<file path="src/rtl/vga_timing_gen.sv">
// VGA raster timing generator: DrawX/DrawY counters on a pixel enable, sync and
// blank levels registered together with the counters, and line/frame strobes.
module vga_timing_gen #(
    parameter int unsigned H_VISIBLE = 640,
    parameter int unsigned H_FRONT   = 16,
    parameter int unsigned H_SYNC    = 96,
    parameter int unsigned H_BACK    = 48,
    parameter int unsigned V_VISIBLE = 480,
    parameter int unsigned V_FRONT   = 10,
    parameter int unsigned V_SYNC    = 2,
    parameter int unsigned V_BACK    = 33
) (
    input  logic       vga_clk,
    input  logic       reset,
    input  logic       pix_en,
    output logic       hs,
    output logic       vs,
    output logic       blank,
    output logic [9:0] DrawX,
    output logic [9:0] DrawY,
    output logic       line_start,
    output logic       frame_start,
    output logic [7:0] frame_cnt
);
    localparam int unsigned H_TOTAL = H_VISIBLE + H_FRONT + H_SYNC + H_BACK;
    localparam int unsigned V_TOTAL = V_VISIBLE + V_FRONT + V_SYNC + V_BACK;

    generate
        if ((H_TOTAL > 1024) || (V_TOTAL > 1024)) begin : g_bad_params
            $error("vga_timing_gen: H_TOTAL and V_TOTAL must not exceed 1024");
        end
    endgenerate

    // 11-bit bounds so a window ending exactly at 1024 still compares correctly.
    localparam logic [9:0]  H_LAST = 10'(H_TOTAL - 1);
    localparam logic [9:0]  V_LAST = 10'(V_TOTAL - 1);
    localparam logic [10:0] H_VIS  = 11'(H_VISIBLE);
    localparam logic [10:0] HS_BEG = 11'(H_VISIBLE + H_FRONT);
    localparam logic [10:0] HS_END = 11'(H_VISIBLE + H_FRONT + H_SYNC);
    localparam logic [10:0] V_VIS  = 11'(V_VISIBLE);
    localparam logic [10:0] VS_BEG = 11'(V_VISIBLE + V_FRONT);
    localparam logic [10:0] VS_END = 11'(V_VISIBLE + V_FRONT + V_SYNC);

    logic [9:0] x_q, x_d, y_q, y_d;
    logic       hs_q, hs_d, vs_q, vs_d, blank_q, blank_d;
    logic       ls_q, ls_d, fs_q, fs_d;
    logic [7:0] fcnt_q, fcnt_d;

    always_comb begin
        x_d     = x_q;
        y_d     = y_q;
        hs_d    = hs_q;
        vs_d    = vs_q;
        blank_d = blank_q;
        ls_d    = 1'b0;
        fs_d    = 1'b0;
        fcnt_d  = fcnt_q;
        if (pix_en) begin
            if (x_q == H_LAST) begin
                x_d  = '0;
                ls_d = 1'b1;
                if (y_q == V_LAST) begin
                    y_d    = '0;
                    fs_d   = 1'b1;
                    fcnt_d = fcnt_q + 8'd1;
                end else begin
                    y_d = y_q + 10'd1;
                end
            end else begin
                x_d = x_q + 10'd1;
            end
            // Levels come from the next position so they line up with DrawX/DrawY.
            hs_d    = !(({1'b0, x_d} >= HS_BEG) && ({1'b0, x_d} < HS_END));
            vs_d    = !(({1'b0, y_d} >= VS_BEG) && ({1'b0, y_d} < VS_END));
            blank_d = ({1'b0, x_d} < H_VIS) && ({1'b0, y_d} < V_VIS);
        end
    end

    always_ff @(posedge vga_clk) begin
        if (reset) begin
            x_q     <= H_LAST;
            y_q     <= V_LAST;
            hs_q    <= 1'b1;
            vs_q    <= 1'b1;
            blank_q <= 1'b0;
            ls_q    <= 1'b0;
            fs_q    <= 1'b0;
            fcnt_q  <= 8'hFF;
        end else begin
            x_q     <= x_d;
            y_q     <= y_d;
            hs_q    <= hs_d;
            vs_q    <= vs_d;
            blank_q <= blank_d;
            ls_q    <= ls_d;
            fs_q    <= fs_d;
            fcnt_q  <= fcnt_d;
        end
    end

    assign DrawX       = x_q;
    assign DrawY       = y_q;
    assign hs          = hs_q;
    assign vs          = vs_q;
    assign blank       = blank_q;
    assign line_start  = ls_q;
    assign frame_start = fs_q;
    assign frame_cnt   = fcnt_q;
endmodule

</file>
<file path="config.mk">
export PLATFORM = ihp-sg13g2
export DESIGN_NAME = vga_timing_gen
export DESIGN_NICKNAME = d
export VERILOG_FILES = /design/src/rtl/vga_timing_gen.sv
export SDC_FILE = /design/constraint.sdc
export NUM_CORES = 1
export LEC_CHECK = 0
export BUFFER_PORTS_ARGS = -buffer_cell sg13g2_buf_2
export CAP_MARGIN = 20
export CORE_MARGIN = 20
export CORE_UTILIZATION = 24
export DETAILED_ROUTE_END_ITERATION = 10
export SYNTH_ARGS = -nofsm -noshare
export SYNTH_HDL_FRONTEND = slang
export SYNTH_SLANG_ARGS = --single-unit
</file>
<file path="constraint.sdc">
create_clock -name vga_clk -period 2 [get_ports vga_clk]
set_clock_uncertainty 0.05 [all_clocks]
set_input_delay 0.1 -clock vga_clk [delete_from_list [all_inputs] [get_ports vga_clk]]
set_output_delay 0.1 -clock vga_clk [all_outputs]
set_load 0.03 [all_outputs]
</file>
# After elaboration in Yosys (flattened, before gate mapping)
# Cells that the tools add are included.
[op_classes] addsub=3 n_reduce_logical=8 n_mul=0 n_eq_ne=2 n_mux=7 shifts=0 n_div=0 magnitude_cmp=6 n_bitwise=2
[op_table] operator="$mux W10" n=5
[op_table] operator="$add A10 B1 Y10 const B" n=2
[op_table] operator="$eq A10 B10 Y1 const B" n=2
[op_table] operator="$lt A10 B10 Y1 const B" n=2
[op_table] operator="$lt A10 B9 Y1 const B" n=2
[op_table] operator="$ge A10 B10 Y1 const B" n=1
[op_table] operator="$ge A10 B9 Y1 const B" n=1
[op_table] operator="$add A8 B1 Y8 const B" n=1
[op_table] operator="$logic_and A1 B1 Y1" n=3
[op_table] operator="$reduce_and A3 Y1" n=1
[op_table] operator="$reduce_or A3 Y1" n=1
[op_table] operator="$logic_not A1 Y1" n=2
[op_table] operator="$mux W1" n=2
[op_table] operator="$not A1 Y1" n=2
[op_table] operator="$reduce_or A2 Y1" n=1
[word_totals] n_memories=0 regBits=33 ramBits=0 mem_bits_ro=0 in_bits=3 latchBits=0

# Longest topological paths before layout
# Gate-level depths: netlist of the first run.
[logic_depth] ltp_word=7 ltp_mapped=8 ltp_nobuf=6

# Worst setup path before layout of the first run
# Ideal clock, no wire load.
[synth_path] path_type="reg2reg" from="reg x_q[7] (netlist: DrawX[7])" to="reg fcnt_q[7] (netlist: frame_cnt[7])" path_stages_with_launch=8 setup_ns=0.120 t_required_ns=1.830 setup_slack_ns=0.442 arrival_ns=1.388 path_cell_list="dfrbpq_1 buf_16 nand3b_1 or2_2 nor4_2 nand4_1 xor2_1 nand2_1"
[synth_between] elab_chain_len=2
[synth_rtl] element="start: declaration" line_no="44" rtl="logic [9:0] x_q, x_d, y_q, y_d;"
[synth_rtl] element="start signal: assignment" line_no="81" rtl="x_q <= H_LAST;"
[synth_rtl] element="start signal: assignment" line_no="90" rtl="x_q <= x_d;"
[synth_rtl] element="$eq A10 B10 Y1" line_no="59" rtl="if (x_q == H_LAST) begin"
[synth_rtl] element="$reduce_and A3 Y1 (no source line)"
[synth_rtl] element="end signal: assignment" line_no="97" rtl="fcnt_q <= fcnt_d;"
[synth_rtl] element="end: declaration" line_no="47" rtl="logic [7:0] fcnt_q, fcnt_d;"
# Every way passes these cells.
# A chain may end at the register's enable or synchronous reset.

# Final worst setup path of the first run
[layout_path] from="reg x_q[0] (netlist: DrawX[0])" to="reg fcnt_q[7] (netlist: frame_cnt[7])"
# Same word-level chain as after synthesis.

==> flow_summary.ini, run 1 <==
[drt]
drt_first_pass_iters = 4
drc = 0
wl_per_cell_um = 23.3
drtIter0Drc = 58
drtAntennaViolNets = 0
viasPerCell = 5.54
num_vias = 1622
wl_mm = 6.84

[global_routing]
antenna_found_initial = 0
grt.total_usage_pct = 4.00
grt_pass1_vias = 1693
grt_max_degree = 9
grt_overflow = 0
grt_pass1_wl_mm = 10.8

[setup_path]
path_class = flip-flop to flip-flop
worst_setup_path_start_kind = flip-flop
crit_chain = nand4_1 -> buf_1 -> or2_1 -> nor4_2 -> nand4_1 -> xor2_1 -> nand2_1
endpoint_kind = flip-flop
cpPeakStageDelay_ps = 290
worstPathRequired_ps = 2060
crit_slowest_cell = nor4_2
path_buf_inv = 1
startpoint = DrawX[0]
crit_cells = 7
endpoint = frame_cnt[7]
crit_fanout = 7
rrSetupSlack_ps = 400
cp_top_family = simple AND/OR/NAND/NOR gates
r2r_end = frame_cnt[7]
critPathMostFrequentCell = nand4_1
r2r_cells = 7
reg2reg_from = DrawX[0]
arrival_ps = 1660

[clock_network]
tritoncts = built
holdBufCountCts = 0
clkTransAtPathRegs_ps = 40
cts_setup_buffers = 0
cts_root_buf = buf_4
cts_resized = 0
cts_htree_levels = 3
clock_latency_ps = 230
numCtsBuffers = 9
cts.sinks = 33
cts_buffer_depth = 2

[final_layout]
final_common_cell = buf_2
finish.utilization_pct = 30.2
final_cell_mix = buf_2 (35), dfrbpq_1 (33), tiehi (33), nand2_1 (29), nor2_1 (25)
diodes = 0
layout-drive-gt1-share_pct = 16.7
fin_nets = 291
fin_cells = 293
area_delta_synth_final_pct = 20.6

[hold_path]
hold_path.class = input pin to flip-flop
worstHoldStart = reset
min_delay_path_depth = 2

[yosys]
yosys.area.top_type_share_pct = 48.4
synthTopCellsByArea = dfrbpq_1 (48%), nand2_1 (6.3%), nor2_1 (5.4%), xor2_1 (5.2%), a21oi_1 (3.0%)
yosys.area.top_type = dfrbpq_1
synthDistinctLibCells = 30
synth_seq_cells = 33
synth_cells = 208
avgSynthCellArea_um2 = 16.1
yosys_most_used_dff = dfrbpq_1
syn_area_mm2 = 0.00334
ys_seq_area_share_pct = 48.4
ys.warnings.count = 1

[sta]
maxSlewHeadroom_pct = 86.6
max_freq_mhz = 624
setup_slack_ps = 398
hold_viol = 0
tns_ps = 0
drv_fanout = 0
layout_min_cycle_time_ps = 1600
worst_pin_slew_ps = 335
setup_viol = 0
period_share_pct = 80.1
grt_setup_unrepaired = false
drv_slew = 0

[placement]
portBuffers = 35
dp_hpwl_mm = 5.36
place_ws_ps = 377
dpl.cell_count = 277
place_congestion = 0.475

[power_and_ir_drop]
p_per_area_mw_per_mm2 = 424
leakagePower_nw = 590
pwr-share-clk_pct = 20.6
power_frac_comb_pct = 21.8
seqPwrFrac_pct = 57.6
p_sw_w = 0.000451
vdd_drop_max_v = 0.00282
p_int_w = 0.00126
swShare_pct = 26.4

[floorplanning]
top_level_ports = 36
tapcell.inserted = 0
die_area_mm2 = 0.0250
die_y_um = 158
coreArea_mm2 = 0.0133
die_x_um = 158
std_cell_rows = 30
initial_core_util_pct = 25.1

[job]
maxCapViolCount = 0

[status]
status = finished, final reports clean
logic make-up (layout without fill, tap and decap cells):
| logic type | after synthesis | in the layout | share of synthesized area [%] |
|---|---|---|---|
| AO/OA/AOI/OAI | 27 | 27 | 8.36 |
| XOR/XNOR | 18 | 18 | 7.82 |
| AND/OR/NAND/NOR | 113 | 113 | 30.8 |
| flip-flops | 33 | 33 | 48.4 |
| other | 1 | 33 | 0.217 |
| buffers and inverters | 16 | 69 | 4.40 |
cell usage after synthesis, types with 3 or more instances:
master	n
a21o_1	6
a21oi_1	11
and2_1	6
and3_1	4
and4_1	3
buf_1	6
dfrbpq_1	33
inv_1	8
nand2_1	29
nand3_1	9
nand4_1	6
nor2_1	25
nor3_1	9
nor4_1	5
o21ai_1	7
or2_1	5
xnor2_1	6
xor2_1	12
worst min-delay path by stage:
| stage | endpoint | slack, ps |
|---|---|---|
| final | DrawX[0] | 40 |
| after global routing | DrawX[0] | 30 |
| after detailed placement | DrawX[0] | 280 |
| after global placement | vs | 280 |
| after CTS | DrawX[0] | 40 |
| after floorplan | blank | 210 |
worst register-to-register path, stage by stage (launching register included):
cell and delay [ps]:
dfrbpq_1 260, nand4_1 130, buf_1 140, or2_1 200
nor4_2 290, nand4_1 230, xor2_1 140, nand2_1 50
metrics by stage:
stage	power [W]	instance area (um^2)	hold slack, ps
2_1_floorplan	0.00126	3570	209
3_3_place_gp	0.00137	3860	277
3_5_place_dp	0.00137	3860	279
4_1_cts	0.00173	4030	37.4
5_1_grt	0.00180	4030	30.9
6_report	0.00171	4030	43.6
sequential cells by signal, indices dropped and copies added (netlist names):
signal       count
frame_start      1
line_start       1
vs               1
blank            1
DrawX           10
frame_cnt        8
DrawY           10
hs               1
power groups by stage:
stage / logic [W] / registers, W / clock network [W]
floorplan: 0.000209 / 0.00105 / 0
global placement: 0.000373 / 0.000994 / 0
detailed placement: 0.000375 / 0.000995 / 0
CTS: 0.000377 / 0.000986 / 0.000362
global route: 0.000411 / 0.000993 / 0.000394
finish: 0.000373 / 0.000985 / 0.000352
layout make-up:
| type | count | area [um^2] |
|---|---|---|
| fillers | 918 | 9310 |
| flip-flops and latches | 33 | 1620 |
| multi-input cells | 158 | 1570 |
| repair buffers | 45 | 390 |
| tie cells | 33 | 240 |
| clock buffers | 9 | 131 |
| inverters | 8 | 43.5 |
| clock inverters | 7 | 38.1 |
routing by layer:
layer	GRT usage [%]	wire, um
Metal5	0	0
Metal4	0	168
Metal3	6.30	3030
Metal2	10.1	3640
Note: power is estimated with default switching activity, not from simulation.
==> run 2, diff against run 1 <==
==> constraint.sdc (replaced) <==
create_clock -name vga_clk -period 1.3 [get_ports vga_clk]
set_clock_uncertainty 0.05 [all_clocks]
set_input_delay 0.065 -clock vga_clk [delete_from_list [all_inputs] [get_ports vga_clk]]
set_output_delay 0.065 -clock vga_clk [all_outputs]
set_load 0.03 [all_outputs]
==> flow_summary.ini, run 2 (same netlist as run 1, synthesis figures left out) <==
[setup_path]
crit_chain = nand3b_1 -> buf_1 -> or2_2 -> buf_1 -> nor4_2 -> buf_2 -> nand3_1 -> xor2_1 -> nor2_1
endpoint_kind = flip-flop
arrival_ps = 1400
cp_top_family = simple AND/OR/NAND/NOR gates
critPathMostFrequentCell = buf_1
cpPeakStageDelay_ps = 190
worstPathRequired_ps = 1360
crit_fanout = 4
path_buf_inv = 3
worst_setup_path_start_kind = flip-flop
rrSetupSlack_ps = -40
path_class = flip-flop to flip-flop
crit_slowest_cell = dfrbpq_2

[power_and_ir_drop]
seqPwrFrac_pct = 54.1
swShare_pct = 26.8
pwr-share-clk_pct = 18.9
total_power_w = 0.00278
p_per_area_mw_per_mm2 = 606
leakagePower_nw = 559
power_frac_comb_pct = 26.9
p_sw_w = 0.000744
vdd_drop_max_v = 0.00704
p_int_w = 0.00203

[job]
maxCapViolCount = 0

[global_routing]
grt.total_usage_pct = 4.32
antenna_found_initial = 0
grt_max_degree = 9
grt_overflow = 0
grt_pass1_vias = 1813
grt_pass1_wl_mm = 11.7

[sta]
tns_ps = -176
period_share_pct = 103
drv_fanout = 0
grt_setup_unrepaired = true
setup_viol = 8
worst_pin_slew_ps = 267
setup_slack_ps = -39.0
hold_viol = 0
layout_min_cycle_time_ps = 1340
max_freq_mhz = 747
drv_slew = 0
maxSlewHeadroom_pct = 89.4

[drt]
viasPerCell = 5.17
wl_per_cell_um = 22.0
drc = 0
drt_first_pass_iters = 4
drtAntennaViolNets = 0
drtIter0Drc = 80
wl_mm = 7.68
num_vias = 1805

[placement]
place_ws_ps = -76.2
placed_area_mm2 = 0.00420
dp_hpwl_mm = 5.89
portBuffers = 35
place_congestion = 0.476
dpl.cell_count = 320

[clock_network]
clkTransAtPathRegs_ps = 40
clock_latency_ps = 230
tritoncts = built
cts_buffer_depth = 2
cts.sinks = 33
cts_root_buf = buf_4
numCtsBuffers = 9
cts_htree_levels = 3

[floorplanning]
die_area_mm2 = 0.0250
initial_core_util_pct = 25.1
die_y_um = 158
die_x_um = 158
coreArea_mm2 = 0.0133
tapcell.inserted = 0
top_level_ports = 36
std_cell_rows = 30

[final_layout]
final_common_cell = buf_1
multiInputGateArea_mm2 = 0.00167
fillers = 909
fin_cells = 349
final_cell_area_mm2 = 0.00458
diodes = 0
regArea_mm2 = 0.00163
fin_nets = 347
area_delta_synth_final_pct = 37.0
final_cell_mix = buf_1 (56), buf_2 (44), tiehi (33), nand2_1 (27), dfrbpq_1 (24)
layout-drive-gt1-share_pct = 23.8

[status]
violations = setup timing
status = finished with violations

[hold_path]
hold_path.class = input pin to flip-flop
==> run 2: changes by cell type in the layout (fill, tap and decap cells not counted), sizes merged <==
| cell | previous run | this run |
|---|---|---|
| buf | 54 | 109 |
| dlygate4sd3 | 0 | 1 |
==> run 2: cell type report <==
type / instances / share of cell area, %
Inverter: 8 / 0.951
Clock buffer: 9 / 2.85
Sequential cell: 33 / 35.7
Timing Repair Buffer: 101 / 18.0
Clock inverter: 7 / 0.832
Tie cell: 33 / 5.23
Multi-Input combinational cell: 158 / 36.5
==> run 2: final timing paths <==
check / startpoint / to / cells after the start
max reg2reg: DrawX[7] / DrawY[8] / 9
max: DrawX[7] / DrawY[8] / 9
min reg2reg: hs / hs / 2
min: pix_en / hs / 4
==> run 2: tightest hold or removal path, cell delays in order <==
cell	delay (ps)
buf_2	60
buf_1	120
nor2_1	90
a22oi_1	60
==> run 2: metal layers <==
layer	GRT usage, %	wire [um]
Metal5	0	24
Metal4	0	192
Metal3	6.33	3090
Metal2	11.5	4370
==> run 2: power by group through the flow <==
stage / registers [W] / clock network (W) / logic (W)
4_1_cts: 0.00150 / 0.000538 / 0.000703
6_report: 0.00150 / 0.000525 / 0.000748
5_1_grt: 0.00151 / 0.000582 / 0.000819
2_1_floorplan: 0.00162 / 0 / 0.000326
3_5_place_dp: 0.00152 / 0 / 0.000675
3_3_place_gp: 0.00151 / 0 / 0.000668
==> run 2: through the flow <==
| step | util [%] | hold WS [ps] |
|---|---|---|
| floorplan | - | 182 |
| global placement | 31.5 | 234 |
| detailed placement | 31.5 | 240 |
| CTS | 33.5 | 139 |
| global route | 34.3 | 153 |
| finish | 34.3 | 154 |
==> run 2: repair_timing <==
item                                   4_1_cts  5_1_grt
pin swaps                                    7        7
setup buffers                                6        8
hold buffers                                 1        0
setup endpoints to repair                    9       20
gates resized for setup                      7       16
endpoints found under the hold margin        1        0
